--- config.mk ---
export PLATFORM = asap7
export DESIGN_NAME = reg_display_scan_flat
export DESIGN_NICKNAME = d
export VERILOG_FILES = /design/src/rtl/reg_display_scan_pkg.sv /design/src/rtl/reg_display_scan_if.sv /design/src/rtl/reg_display_scan_hex7seg.sv /design/src/rtl/reg_display_scan.sv /design/src/flat_wrapper.sv
export SDC_FILE = /design/constraint.sdc
export NUM_CORES = 1
export LEC_CHECK = 0
export ABC_AREA = 1
export BUFFER_PORTS_ARGS = -buffer_cell BUFx2_ASAP7_75t_R
export CORE_MARGIN = 1
export CORE_UTILIZATION = 53
export CORNER = BC
export DETAILED_ROUTE_END_ITERATION = 8
export PLACE_DENSITY = 0.78
export SYNTH_ARGS = -nofsm -noshare
export SYNTH_HDL_FRONTEND = slang
export SYNTH_SLANG_ARGS = --single-unit
--- constraint.sdc ---
# times in ps, capacitances in fF
create_clock -name clk -period 227 [get_ports clk]
set_input_delay 22.7 -clock clk [delete_from_list [all_inputs] [get_ports clk]]
set_output_delay 22.7 -clock clk [all_outputs]
set_load 1 [all_outputs]
--- src/rtl/reg_display_scan_pkg.sv ---
// Shared types and constants for the multiplexed register display scanner.
// Holds the scan state encoding, the digit count and the seven-segment hex font.
package reg_display_pkg;

    typedef enum logic {
        SHOW  = 1'b0,
        BLANK = 1'b1
    } scan_state_t;

    localparam int NUM_DIGITS = 9;

    // Segment order is gfedcba, active high.
    localparam logic [6:0] HEX_FONT [16] = '{
        7'h3F, 7'h06, 7'h5B, 7'h4F, 7'h66, 7'h6D, 7'h7D, 7'h07,
        7'h7F, 7'h6F, 7'h77, 7'h7C, 7'h39, 7'h5E, 7'h79, 7'h71
    };

endpackage

--- src/rtl/reg_display_scan_if.sv ---
// Bundle between the CPU register sources and the display scanner.
// No valid/ready handshake: all inputs are level-sampled every clk, and snap is asynchronous.
interface reg_display_scan_if;
    import reg_display_pkg::*;

    logic [3:0]  op;
    logic [3:0]  r0, r1, r2, r3, r4, r5, r6, r7;
    logic        freeze;
    logic        snap;
    logic [6:0]  seg;
    logic        dp;
    logic [8:0]  dig_n;
    scan_state_t state;

    modport master (
        output op, r0, r1, r2, r3, r4, r5, r6, r7, freeze, snap,
        input  seg, dp, dig_n, state
    );

    modport slave (
        input  op, r0, r1, r2, r3, r4, r5, r6, r7, freeze, snap,
        output seg, dp, dig_n, state
    );

endinterface

--- src/rtl/reg_display_scan_hex7seg.sv ---
// Combinational hex digit to seven-segment pattern lookup.
module hex7seg_decoder
    import reg_display_pkg::*;
(
    input  logic [3:0] hex,
    output logic [6:0] seg
);

    assign seg = HEX_FONT[hex];

endmodule

--- src/rtl/reg_display_scan.sv ---
// Scans op and r0..r7 across nine multiplexed seven-segment digits, with a
// blanking gap between digits and a freeze/snapshot shadow register bank.
module reg_display_scan
    import reg_display_pkg::*;
#(
    parameter int PRESCALE  = 50000,
    parameter int BLANK_CYC = 64
) (
    input logic               clk,
    input logic               rst_n,
    reg_display_scan_if.slave bus
);

    localparam int CNT_MAX = (PRESCALE > BLANK_CYC) ? PRESCALE : BLANK_CYC;
    localparam int CW      = $clog2(CNT_MAX);
    localparam logic [CW-1:0] SHOW_LAST  = CW'(PRESCALE - 1);
    localparam logic [CW-1:0] BLANK_LAST = CW'(BLANK_CYC - 1);

    scan_state_t   state;
    logic [CW-1:0] cnt;
    logic [3:0]    idx;
    logic [3:0]    next_idx;
    logic [3:0]    shadow [NUM_DIGITS];
    logic [3:0]    live   [NUM_DIGITS];
    logic          snap_s1, snap_s2, snap_s3, snap_pulse;
    logic [6:0]    font_seg;
    logic [6:0]    seg_q;
    logic          dp_q;
    logic [8:0]    dig_n_q;

    always_comb begin
        live[0] = bus.op;
        live[1] = bus.r0;
        live[2] = bus.r1;
        live[3] = bus.r2;
        live[4] = bus.r3;
        live[5] = bus.r4;
        live[6] = bus.r5;
        live[7] = bus.r6;
        live[8] = bus.r7;
    end

    // Two-flop synchroniser, edge flop, then a registered pulse so a capture
    // lands three edges after the first edge that sees snap high.
    always_ff @(posedge clk or negedge rst_n) begin
        if (!rst_n) begin
            snap_s1    <= 1'b0;
            snap_s2    <= 1'b0;
            snap_s3    <= 1'b0;
            snap_pulse <= 1'b0;
        end else begin
            snap_s1    <= bus.snap;
            snap_s2    <= snap_s1;
            snap_s3    <= snap_s2;
            snap_pulse <= snap_s2 & ~snap_s3;
        end
    end

    always_ff @(posedge clk or negedge rst_n) begin
        if (!rst_n) begin
            for (int i = 0; i < NUM_DIGITS; i++) shadow[i] <= '0;
        end else if (!bus.freeze || snap_pulse) begin
            for (int i = 0; i < NUM_DIGITS; i++) shadow[i] <= live[i];
        end
    end

    assign next_idx = (idx == 4'(NUM_DIGITS - 1)) ? 4'd0 : idx + 4'd1;

    hex7seg_decoder u_font (
        .hex (shadow[next_idx]),
        .seg (font_seg)
    );

    // seg/dp are only reloaded on the last BLANK cycle, so shadow updates
    // during SHOW never reach the lit digit.
    always_ff @(posedge clk or negedge rst_n) begin
        if (!rst_n) begin
            state   <= BLANK;
            cnt     <= '0;
            idx     <= 4'(NUM_DIGITS - 1);
            seg_q   <= '0;
            dp_q    <= 1'b0;
            dig_n_q <= '1;
        end else begin
            case (state)
                SHOW: begin
                    if (cnt == SHOW_LAST) begin
                        state   <= BLANK;
                        cnt     <= '0;
                        dig_n_q <= '1;
                    end else begin
                        cnt <= cnt + 1'b1;
                    end
                end
                BLANK: begin
                    if (cnt == BLANK_LAST) begin
                        state   <= SHOW;
                        cnt     <= '0;
                        idx     <= next_idx;
                        seg_q   <= font_seg;
                        dp_q    <= (next_idx == 4'd0);
                        dig_n_q <= ~(9'(1) << next_idx);
                    end else begin
                        cnt <= cnt + 1'b1;
                    end
                end
                default: begin
                    state <= BLANK;
                    cnt   <= '0;
                end
            endcase
        end
    end

    assign bus.seg   = seg_q;
    assign bus.dp    = dp_q;
    assign bus.dig_n = dig_n_q;
    assign bus.state = state;

endmodule

--- src/flat_wrapper.sv ---
// flat-port wrapper written by rule: the top's interface ports become plain ports
module reg_display_scan_flat import reg_display_pkg::*;
#(
    parameter int PRESCALE  = 50000,
    parameter int BLANK_CYC = 64
)
  (clk, rst_n, bus_op, bus_r0, bus_r1, bus_r2, bus_r3, bus_r4, bus_r5, bus_r6, bus_r7, bus_freeze, bus_snap, bus_seg, bus_dp, bus_dig_n, bus_state);
  reg_display_scan_if bus_i ();
  input logic clk;
  input logic rst_n;
  input wire logic [$bits(bus_i.op)-1:0] bus_op;
  input wire logic [$bits(bus_i.r0)-1:0] bus_r0;
  input wire logic [$bits(bus_i.r1)-1:0] bus_r1;
  input wire logic [$bits(bus_i.r2)-1:0] bus_r2;
  input wire logic [$bits(bus_i.r3)-1:0] bus_r3;
  input wire logic [$bits(bus_i.r4)-1:0] bus_r4;
  input wire logic [$bits(bus_i.r5)-1:0] bus_r5;
  input wire logic [$bits(bus_i.r6)-1:0] bus_r6;
  input wire logic [$bits(bus_i.r7)-1:0] bus_r7;
  input wire logic [$bits(bus_i.freeze)-1:0] bus_freeze;
  input wire logic [$bits(bus_i.snap)-1:0] bus_snap;
  output wire logic [$bits(bus_i.seg)-1:0] bus_seg;
  output wire logic [$bits(bus_i.dp)-1:0] bus_dp;
  output wire logic [$bits(bus_i.dig_n)-1:0] bus_dig_n;
  output wire logic [$bits(bus_i.state)-1:0] bus_state;
  assign bus_i.op = bus_op;
  assign bus_i.r0 = bus_r0;
  assign bus_i.r1 = bus_r1;
  assign bus_i.r2 = bus_r2;
  assign bus_i.r3 = bus_r3;
  assign bus_i.r4 = bus_r4;
  assign bus_i.r5 = bus_r5;
  assign bus_i.r6 = bus_r6;
  assign bus_i.r7 = bus_r7;
  assign bus_i.freeze = bus_freeze;
  assign bus_i.snap = bus_snap;
  assign bus_seg = bus_i.seg;
  assign bus_dp = bus_i.dp;
  assign bus_dig_n = bus_i.dig_n;
  assign bus_state = bus_i.state;
  reg_display_scan #(.PRESCALE(PRESCALE), .BLANK_CYC(BLANK_CYC)) u_core (.clk(clk), .rst_n(rst_n), .bus(bus_i));
endmodule
==> results of run 1 <==
how the worst max path moves through the flow:
stage | from | to | slack (ps) | depth (start not counted)
finish | u_core.idx[1] | u_core.bus.seg[3] | -20 | 12
floorplan | u_core.idx[2] | u_core.bus.seg[3] | -20 | 13
detailed placement | u_core.idx[0] | u_core.bus.seg[5] | -16 | 11
global placement | u_core.idx[0] | u_core.bus.seg[5] | -13 | 11
global route | u_core.idx[1] | u_core.bus.seg[3] | -27 | 12
CTS | u_core.idx[1] | u_core.bus.seg[3] | -14 | 13
logic make-up (layout without fill, tap and decap cells):
family / Yosys count / after routing / share of synthesized area
simple gates: 163 / 163 / 0.2392
compound gates: 116 / 116 / 0.1910
buf+inv: 89 / 275 / 0.07622
flops: 78 / 78 / 0.4628
xor+xnor: 12 / 12 / 0.03012
other cells: 1 / 78 / 0.0006846
flip-flops by register name (all words and copies together), names as in the netlist:
register           flops
u_core.bus.dp          1
u_core.snap_pulse      1
u_core.snap_s3         1
u_core.cnt            16
u_core.bus.state       1
u_core.bus.seg         7
u_core.shadow         36
u_core.idx             4
u_core.bus.dig_n       9
u_core.snap_s2         1
u_core.snap_s1         1
placed cells by master (no fill, tap or decap), drive strengths merged, types with 11 or more instances in the layout:
| cell type | netlist | routed |
|---|---|---|
| XOR2 | 11 | 11 |
| NOR2 | 34 | 34 |
| AOI21 | 24 | 24 |
| NAND2 | 64 | 64 |
| AND2 | 24 | 24 |
| TIEHI | 1 | 78 |
| OAI21 | 29 | 29 |
| AO21 | 38 | 38 |
| OA21 | 23 | 23 |
| AND3 | 23 | 23 |
| BUF | 16 | 200 |
| INV | 73 | 75 |
| DFFASRHQN | 78 | 78 |
power by group through the flow:
stage / Combinational (mW) / Clock (mW) / Sequential [mW]
after CTS: 0.199 / 0.361 / 0.405
after floorplan: 0.126 / 0 / 0.411
after global placement: 0.167 / 0 / 0.415
final: 0.203 / 0.359 / 0.405
after detailed placement: 0.169 / 0 / 0.415
after global routing: 0.214 / 0.375 / 0.406
critical path, delay by kind of cell, from the launching register on:
kind,cells,cell delay [ps]
simple gates,5,75
buf+inv,3,58
flops,1,51
compound gates,4,46
metal layers:
layer  track usage  vias up  wire length [um]
M7               0        -                 0
M3          0.2042      267               659
M5         0.02743        0                37
M2          0.2217     2580               457
M6               0        0                 0
M1               -     1911                 -
M4         0.02943       38               119
metrics by stage:
step                      total power, mW  hold WS, ps    util  setup TNS, ps
after global placement             0.5815        23.88  0.6527         -72.43
after detailed placement           0.5840        24.02  0.6527         -90.73
after CTS                          0.9649      0.06492  0.7193         -92.49
final                              0.9677        5.892  0.7234         -119.8
after floorplan                    0.5376       -3.092       -         -130.8
after global routing               0.9946        5.465  0.7234         -169.6
area by class of cell:
cell class,instances,area [um2],share of cell area
well taps,80,2.333,0.02737
clock inverters,2,0.1750,0.002053
tie cells,78,3.412,0.04003
clock buffers,12,1.560,0.01831
multi-input cells,291,29.79,0.3495
inverters,73,3.353,0.03935
repair buffers,188,15.03,0.1764
flip-flops and latches,78,29.57,0.3470
repair_timing:
action,4_1_cts,5_1_grt
gates resized for setup,7,3
hold endpoints to repair,47,3
hold buffers,73,3
gates cloned,1,0
setup endpoints to repair,7,9
setup buffers,4,2
pin swaps,10,11
==> summary.txt, run 1 <==
Worst setup path
  – Startpoint Class: flop
  – Critical Path Most Common Cell: NAND2x1
  – Worst path cell trace: BUFx3 > BUFx3 > AOI21x1 > BUFx6f > NAND2x1 > NAND2x1 > AOI21x1 > NOR3x1 > NAND2x1 > NAND2x1 > OAI21x1 > AOI21x1
  – R2R Path Start: u_core.idx[1]
  – Crit. End Element: flop
  – Largest fanout on the critical path: 7
  – Reg2reg end: u_core.bus.seg[3]
  – Worst path slowest cell: DFFASRHQNx1
  – Kind of critical path: flop to flop
  – R2r setup slk: -20 ps
  – Critical path data arrival time: 280 ps
  – Critical Path RT: 261 ps
  – Max incr delay on CP: 51 ps
  – Reg2Reg Depth: 12

Clock network
  – H-tree depth: 3
  – Longest Clk Path Bufs: 2
  – Clk sinks: 78
  – Clock root buffer: BUFx4
  – Clock slew at reported path FFs: 18 ps
  – TritonCTS Buffers: 9
  – TritonCTS clock tree: done
  – Clock Latency Late Sink: 48 ps

STA
  – Final worst path period share: 1.087
  – Slew HR: 0.5635
  – Final Skew: 3.501 ps
  – Fin. max-slew vios: 0
  – Final WS setup: -19.64 ps
  – Tmin final: 246.6 ps
  – Worst Tran Pin Value: 139.7 ps
  – Final hold vios: 0
  – RSZ-0062 raised after global routing: yes
  – Count of final setup violators: 7
  – Fmax: 4055 MHz

Cells and area
  – Nets@finish: 759
  – Antenna fix cells: 0
  – Layout Cell Area excl Fill: 85.22 um2
  – FILL cells: 572
  – Layout Cells excl Fill: 802
  – Share of layout cells above drive strength 1: 0.3892
  – Area growth, synth to finish: 33.39%

Power and ir drop
  – P_int: 0.6592 mW
  – Sw power: 0.3085 mW
  – Power per cell area: 11360 mW/mm2
  – Clock power frac: 0.371
  – LEAKAGE: 48.44 nW
  – Maximum vdd drop: 5.519 mV
  – Sequential power share: 0.419
  – Gate power share: 0.210
  – Sw frac: 0.3187

Hold path
  – Path category of the worst min-delay check: input port to asynchronous set/reset pin

Detailed routing
  – Vias per cell: 5.980
  – DRT Pass-1 Iters: 4
  – Antenna-violating nets left: 0
  – Routed wire length: 1273 um
  – Vias after detailed routing: 4796
  – Drc violations: 0
  – WL/cell: 1.587 um
  – 1st-iter DRT viols: 107

Global routing
  – Total gr overflow: 0
  – Total track usage: 0.09845
  – Vias in the first global route: 4693
  – Largest net degree at the start of global routing: 37
  – First-pass GRT wire length: 2155 um

Logic synthesis
  – Synth Instances: 459
  – Commonest cells post-synth: 78 x DFFASRHQNx1, 67 x INVx1, 61 x NAND2x1, 38 x AO21x1, 30 x NOR2x1
  – Synth top area cells: DFFASRHQNx1 46%, NAND2x1 8.4%, OAI21x1 5.3%, AO21x1 5.2%, INVx1 4.6%
  – Synthesis-stage register bit count: 78
  – Synth Flop Type: DFFASRHQNx1
  – Seq/Total Area, Yosys: 0.4628
  – Share of the synthesized area in the top cell type: 0.4628
  – Syn avg cell area: 0.1392 um2
  – Distinct cells, synth: 26
  – Post-synth top area cell: DFFASRHQNx1
  – Asr flop ratio synth: 1.000
  – Post-Syn Area: 63.89 um2
  – Most common cell in the netlist: DFFASRHQNx1
  – Yosys Warn Count: 1

Die
  – Die Y-Extent: 12.98 um
  – Die X: 12.98 um
  – Die area: 168.5 um2
  – # rows: 40
  – Ports: 58
  – Core area: 117.8 um2
  – Initial Util: 0.5423

Run status
  – Status: complete, but fails checks
  – Failing checks: negative setup slack

Job
  – Max-Cap Viols: 0

Placed design
  – Dpl cells: 705
  – Pre-CTS WS: -15.60 ps
  – Area of placed instances: 76.89 um2
  – HPWL after DPL: 924.5 um
  – Buffers on Ports: 57
  – RD Place Congestion: 0.5465
No activity file was read; power rests on OpenSTA's default activity.
==> run 2: changes to the inputs <==
- CORE_ASPECT_RATIO: not set -> 0.9
- CORE_UTILIZATION: 53 -> 64
- PLACE_DENSITY: 0.78 -> 0.88
- clock period: 227 -> 310 ps (I/O delays scaled with it)
==> summary.txt, run 2 (synthesized netlist as in run 1, its figures left out) <==
Run status
  – Status: completed

Detailed routing
  – M2 wire length: 411 um (-10%)
  – M3 WL: 626 um (-5.0%)
  – Antenna-violating nets left: 0 (unchanged)
  – Drc violations: 0 (unchanged)
  – M4 Routed Length: 137 um (+15%)
  – WL/cell: 1.660 um (+4.6%)
  – Vias per cell: 6.381 (+6.7%)
  – 1st-iter DRT viols: 96 (-10%)
  – DRT Pass-1 Iters: 3 (-1)
  – Vias after detailed routing: 4639 (-3.3%)
  – Routed wire length: 1207 um (-5.2%)

Clock network
  – Clk sinks: 78 (unchanged)
  – Clock slew at reported path FFs: 35 ps (+17 ps)
  – Longest Clk Path Bufs: 2 (unchanged)
  – H-tree depth: 3 (unchanged)
  – Clock root buffer: BUFx2
  – Clock Latency Late Sink: 51 ps (+2 ps)
  – TritonCTS clock tree: done
  – Number of post-CTS setup repair buffers: 0 (-4)
  – TritonCTS Buffers: 9 (unchanged)

Power and ir drop
  – Sw frac: 0.3693 (+0.05053)
  – Total power: 0.6664 mW (-31%)
  – Power per cell area: 8462 mW/mm2 (-25%)
  – LEAKAGE: 40.29 nW (-17%)
  – Maximum vdd drop: 3.186 mV (-42%)
  – P_int: 0.4203 mW (-36%)
  – Sw power: 0.2461 mW (-20%)
  – Clock power frac: 0.353 (-0.018)
  – Gate power share: 0.202 (-0.008)
  – Sequential power share: 0.445 (+0.026)

Hold path
  – Path category of the worst min-delay check: input port to flop
  – WHS Path Cells: 3
  – Hold path startpoint: bus_r4[0]
  – Hold Path End: u_core.shadow[12]

STA
  – Count of final setup violators: 0 (-7)
  – Final hold vios: 0 (unchanged)
  – Final worst path period share: 0.9201 (-0.1664)
  – Slew HR: 0.5762 (+0.01268)
  – Worst Tran Pin Value: 135.6 ps (-4.058 ps)
  – Post-route setup TNS: 0 ps (+119.8 ps)
  – RSZ-0062 raised after global routing: no
  – Fin. max-slew vios: 0 (unchanged)
  – Final WS setup: 24.78 ps (+44.42 ps)
  – Tmin final: 285.2 ps (+38.58 ps)
  – Final Skew: 6.319 ps (+2.818 ps)
  – Fmax: 3506 MHz (-14%)

Placed design
  – Pre-CTS WS: 36.13 ps (+51.73 ps)
  – Buffers on Ports: 57 (unchanged)
  – Dpl cells: 655 (-7.1%)
  – RD Place Congestion: 0.6046 (+11%)
  – Area of placed instances: 72.74 um2 (-5.4%)
  – HPWL after DPL: 859.2 um (-7.1%)

Die
  – Ports: 58 (unchanged)
  – Die area: 143.8 um2 (-15%)
  – Die Y-Extent: 11.48 um (-12%)
  – Core area: 96.17 um2 (-18%)
  – # rows: 34 (-15%)
  – Initial Util: 0.6643 (+0.1220)
  – Die X: 12.53 um (-3.5%)

Global routing
  – Vias in the first global route: 4281 (-8.8%)
  – First-pass GRT wire length: 1945 um (-9.7%)
  – Total gr overflow: 0 (unchanged)
  – Largest net degree at the start of global routing: 35 (-5.4%)
  – Total track usage: 0.1037 (+0.005270)

Cells and area
  – Area growth, synth to finish: 23.25%
  – Most flop-heavy register: u_core.shadow
  – Commonest non-fill, non-tap cell in the layout: BUFx2
  – Nets@finish: 694 (-8.6%)
  – Max reg flops: 36 (unchanged)
  – Layout Cells excl Fill: 727 (-9.4%)
  – Layout Cell Area excl Fill: 78.75 um2 (-7.6%)
  – Most frequent cells in the layout: 122 x BUFx2, 78 x DFFASRHQNx1, 78 x TIEHIx1, 67 x INVx1, 61 x NAND2x1
  – Antenna fix cells: 0 (unchanged)
  – FILL cells: 418 (-27%)
  – Share of layout cells above drive strength 1: 0.3202 (-0.06901)

Worst setup path
  – Crit. End Element: flop
  – Largest fanout on the critical path: 16 (+9)
  – Critical path data arrival time: 321 ps (+41 ps)
  – Critical Path RT: 346 ps (+85 ps)
  – Kind of critical path: flop to flop
  – Reg2Reg Depth: 8 (-4)
  – R2r setup slk: 25 ps (+44 ps)
  – Reg2reg end: u_core.bus.seg[6]
  – Startpoint Class: flop
  – R2R Path Start: u_core.cnt[0]

Job
  – Max-Cap Viols: 0 (unchanged)
[run 2: cell types whose count changed in the layout (fill, tap and decap cells not counted), moves of 3 or more]
cell | previous run | this run
BUFx6f | 9 | 0
BUFx4 | 9 | 0
BUFx3 | 46 | 10
NAND2x1 | 58 | 61
NAND2x2 | 6 | 3
BUFx2 | 133 | 122
[run 2: repair_timing]
action,in CTS,in global routing
gates resized for setup,0,0
endpoints found under the hold margin,45,16
hold buffers,40,16
endpoints found under the setup margin,0,0
[run 2: power groups by stage]
stage | clock [mW] | sequential, mW | combinational (mW)
2_1_floorplan | 0 | 0.301 | 0.0924
3_3_place_gp | 0 | 0.304 | 0.115
3_5_place_dp | 0 | 0.304 | 0.116
4_1_cts | 0.234 | 0.296 | 0.128
5_1_grt | 0.246 | 0.298 | 0.140
6_report | 0.236 | 0.297 | 0.134
[run 2: through the flow]
step,util,hold slack [ps]
floorplan,-,5.208
detailed placement,0.7564,31.93
finish,0.8188,3.259
CTS,0.8067,0.4722
global route,0.8188,0.2732
global placement,0.7564,31.09
[run 2: worst max path at each step]
stage / from / endpoint / slack [ps] / depth (start not counted)
2_1_floorplan: u_core.idx[2] / u_core.bus.seg[3] / 63 / 13
3_3_place_gp: u_core.idx[3] / u_core.bus.seg[3] / 40 / 12
3_5_place_dp: u_core.idx[3] / u_core.bus.seg[3] / 36 / 12
4_1_cts: u_core.idx[3] / u_core.bus.seg[3] / 31 / 12
5_1_grt: u_core.cnt[0] / u_core.bus.seg[6] / 16 / 8
6_report: u_core.cnt[0] / u_core.bus.seg[6] / 25 / 8
[run 2: layout make-up]
class	instances	area (um2)	share of cell area
Clock buffer	10	0.8894	0.01129
Clock inverter	6	1.035	0.01315
Inverter	73	3.339	0.04240
Multi-Input combinational cell	291	29.41	0.3734
Sequential cell	78	29.57	0.3755
Tap cell	68	1.983	0.02518
Tie cell	78	3.412	0.04333
Timing Repair Buffer	123	9.113	0.1157
[run 2: worst max-delay path, stage by stage, from the launching register on]
cell and delay [ps]:
DFFASRHQNx1 55, NOR2x1 18, AND3x1 32, AND3x1 29, NAND2x1 14, NOR2x2 29, INVx1 49, AO21x1 27
OAI21x1 9
[run 2: per-layer routing]
layer / vias up / GRT usage / share of wire
M7: - / 0 / 0
M6: 0 / 0 / 0
M5: 0 / 0.02826 / 0.027
M4: 31 / 0.03310 / 0.11
M3: 324 / 0.2099 / 0.52
M2: 2501 / 0.2391 / 0.34
M1: 1783 / - / -
==> run 3: changes to the inputs <==
- REMOVE_ABC_BUFFERS: not set -> 1
==> summary.txt, run 3 (synthesized netlist as in run 1, its figures left out) <==
Run status
  – Status: completed

Power and ir drop
  – Gate power share: 0.209 (+0.007)
  – Maximum vdd drop: 4.040 mV (+27%)
  – Sw frac: 0.3638 (-0.005444)
  – Sequential power share: 0.474 (+0.029)
  – Power per cell area: 8075 mW/mm2 (-4.6%)
  – P_int: 0.3959 mW (-5.8%)
  – LEAKAGE: 39.64 nW (-1.6%)
  – Clock power frac: 0.317 (-0.036)
  – Sw power: 0.2264 mW (-8.0%)

Worst setup path
  – Critical Path Most Common Cell: OAI21x1
  – Critical Path RT: 344 ps (-2 ps)
  – Startpoint Class: flop
  – Crit. End Element: flop
  – Largest fanout on the critical path: 13 (-3)
  – Critical path data arrival time: 315 ps (-7 ps)
  – Worst path slowest cell: DFFASRHQNx1
  – R2R Path Start: u_core.idx[1]
  – Crit path launch: u_core.idx[1]
  – Max incr delay on CP: 59 ps (+5 ps)
  – Kind of critical path: flop to flop
  – Reg2reg end: u_core.bus.seg[3]
  – R2r setup slk: 29 ps (+5 ps)
  – Reg2Reg Depth: 10 (+2)
  – Worst path cell trace: INVx1 > OAI21x1 > NOR2x1 > OAI21x1 > OAI21x1 > OAI21x1 > AOI21x1 > NAND2x1 > OAI21x1 > AOI21x1

Clock network
  – Clock Latency Late Sink: 49 ps (-2 ps)
  – TritonCTS Buffers: 9 (unchanged)
  – H-tree depth: 3 (unchanged)
  – Clk sinks: 78 (unchanged)
  – Longest Clk Path Bufs: 2 (unchanged)
  – TritonCTS clock tree: done
  – Clock slew at reported path FFs: 30 ps (-5 ps)
  – Clock root buffer: BUFx2

STA
  – Final Skew: 4.894 ps (-1.425 ps)
  – Slew HR: 0.4270 (-0.1493)
  – Fin. max-slew vios: 0 (unchanged)
  – RSZ-0062 raised after global routing: no
  – Post-route setup TNS: 0 ps (unchanged)
  – Final WS setup: 29.48 ps (+4.702 ps)
  – Count of final setup violators: 0 (unchanged)
  – Worst Tran Pin Value: 183.4 ps (+47.76 ps)
  – Tmin final: 280.5 ps (-4.702 ps)
  – Final hold vios: 0 (unchanged)
  – Final worst path period share: 0.9049 (-0.01517)
  – Fmax: 3565 MHz (+1.7%)

Cells and area
  – Final Util: 0.8014 (-0.01743)
  – Antenna fix cells: 0 (unchanged)
  – Max reg flops: 36 (unchanged)
  – Commonest non-fill, non-tap cell in the layout: BUFx2
  – Nets@finish: 678 (-2.3%)
  – Area growth, synth to finish: 20.63%
  – Share of layout cells above drive strength 1: 0.3033 (-0.01692)
  – Most frequent cells in the layout: 107 x BUFx2, 78 x DFFASRHQNx1, 78 x TIEHIx1, 67 x INVx1, 61 x NAND2x1
  – Most flop-heavy register: u_core.shadow

Hold path
  – Path category of the worst min-delay check: input port to asynchronous set/reset pin

Die
  – Die X: 12.53 um (unchanged)
  – Die Y-Extent: 11.48 um (unchanged)
  – Die area: 143.8 um2 (unchanged)
  – Ports: 58 (unchanged)
  – Core area: 96.17 um2 (unchanged)
  – Initial Util: 0.6643 (unchanged)
  – # rows: 34 (unchanged)

Global routing
  – Total gr overflow: 0 (unchanged)
  – First-pass GRT wire length: 1930 um (-0.77%)
  – Largest net degree at the start of global routing: 46 (+31%)
  – Vias in the first global route: 4271 (-0.23%)
  – Total track usage: 0.1012 (-0.002559)

Detailed routing
  – Drc violations: 0 (unchanged)
  – M2 wire length: 389 um (-5.4%)
  – M3 WL: 576 um (-8.0%)
  – DRT Pass-1 Iters: 4 (+1)
  – Vias per cell: 6.331 (-0.79%)
  – WL/cell: 1.591 um (-4.2%)
  – Routed wire length: 1131 um (-6.3%)
  – Antenna-violating nets left: 0 (unchanged)
  – 1st-iter DRT viols: 86 (-10%)
  – M4 Routed Length: 133 um (-2.9%)
  – Vias after detailed routing: 4501 (-3.0%)

Placed design
  – RD Place Congestion: 0.5776 (-4.5%)
  – Pre-CTS WS: 36.91 ps (+0.7834 ps)
  – HPWL after DPL: 847.9 um (-1.3%)
  – Buffers on Ports: 57 (unchanged)

Job
  – Max-Cap Viols: 0 (unchanged)
[run 3: cell types whose count changed in the layout (fill, tap and decap cells not counted)]
cell	previous run	this run
BUFx3	10	8
INVx4	2	3
INVx3	2	4
BUFx2	122	107
BUFx12	1	0
INVx5	3	1
BUFx6f	0	3
CKINVDCx5p33	2	0
[run 3: cell type report]
| cell class | count | area (um2) |
|---|---|---|
| timing repair buffer | 107 | 8.136 |
| multi-input combinational | 291 | 29.41 |
| tie | 78 | 3.412 |
| sequential | 78 | 29.57 |
| inverter | 73 | 3.339 |
| clock inverter | 5 | 0.4228 |
| clock buffer | 11 | 0.8019 |
| fill | 451 | 19.10 |
| tap | 68 | 1.983 |
[run 3: layer usage]
metal / vias to the layer above / share of wire / global-route usage
M7: - / 0 / 0
M5: 0 / 0.027 / 0.02487
M3: 306 / 0.51 / 0.2015
M1: 1751 / - / -
M6: 0 / 0 / 0
M2: 2408 / 0.34 / 0.2389
M4: 36 / 0.12 / 0.03310
[run 3: worst max-delay path by stage]
stage                     cells past startpoint                 to
after global placement                       11  u_core.bus.seg[5]
after global routing                         10  u_core.bus.seg[3]
after CTS                                    11  u_core.bus.seg[5]
after floorplan                              10  u_core.bus.seg[3]
after detailed placement                     12  u_core.bus.seg[3]
final                                        10  u_core.bus.seg[3]
[run 3: power groups by stage]
| stage | sequential, mW | clock (mW) | combinational [mW] |
|---|---|---|---|
| 6_report | 0.295 | 0.197 | 0.130 |
| 5_1_grt | 0.296 | 0.208 | 0.137 |
| 4_1_cts | 0.295 | 0.198 | 0.129 |
| 3_5_place_dp | 0.303 | 0 | 0.118 |
| 3_3_place_gp | 0.303 | 0 | 0.116 |
| 2_1_floorplan | 0.302 | 0 | 0.0890 |
[run 3: repair_timing]
item,CTS,global route
hold endpoints to repair,37,1
setup buffers,0,0
gates resized for setup,0,0
endpoints found under the setup margin,0,0
hold buffers,38,1
[run 3: through the flow]
stage               area [um2]  power (mW)  hold slack, ps  std cells
finish                   77.07      0.6223          0.8557        711
global route             77.07      0.6411          0.6564        711
CTS                      77.00      0.6219           1.597        710
detailed placement       73.00      0.4213           31.60        656
global placement         73.00      0.4193           31.84        656
floorplan                65.73      0.3911           5.208        520
[run 3: critical path: cells and delay by family (launching register included)]
family          cells  cell delay (ps)
simple gates        2               33
flops               1               59
buf+inv             1               22
compound gates      7              149
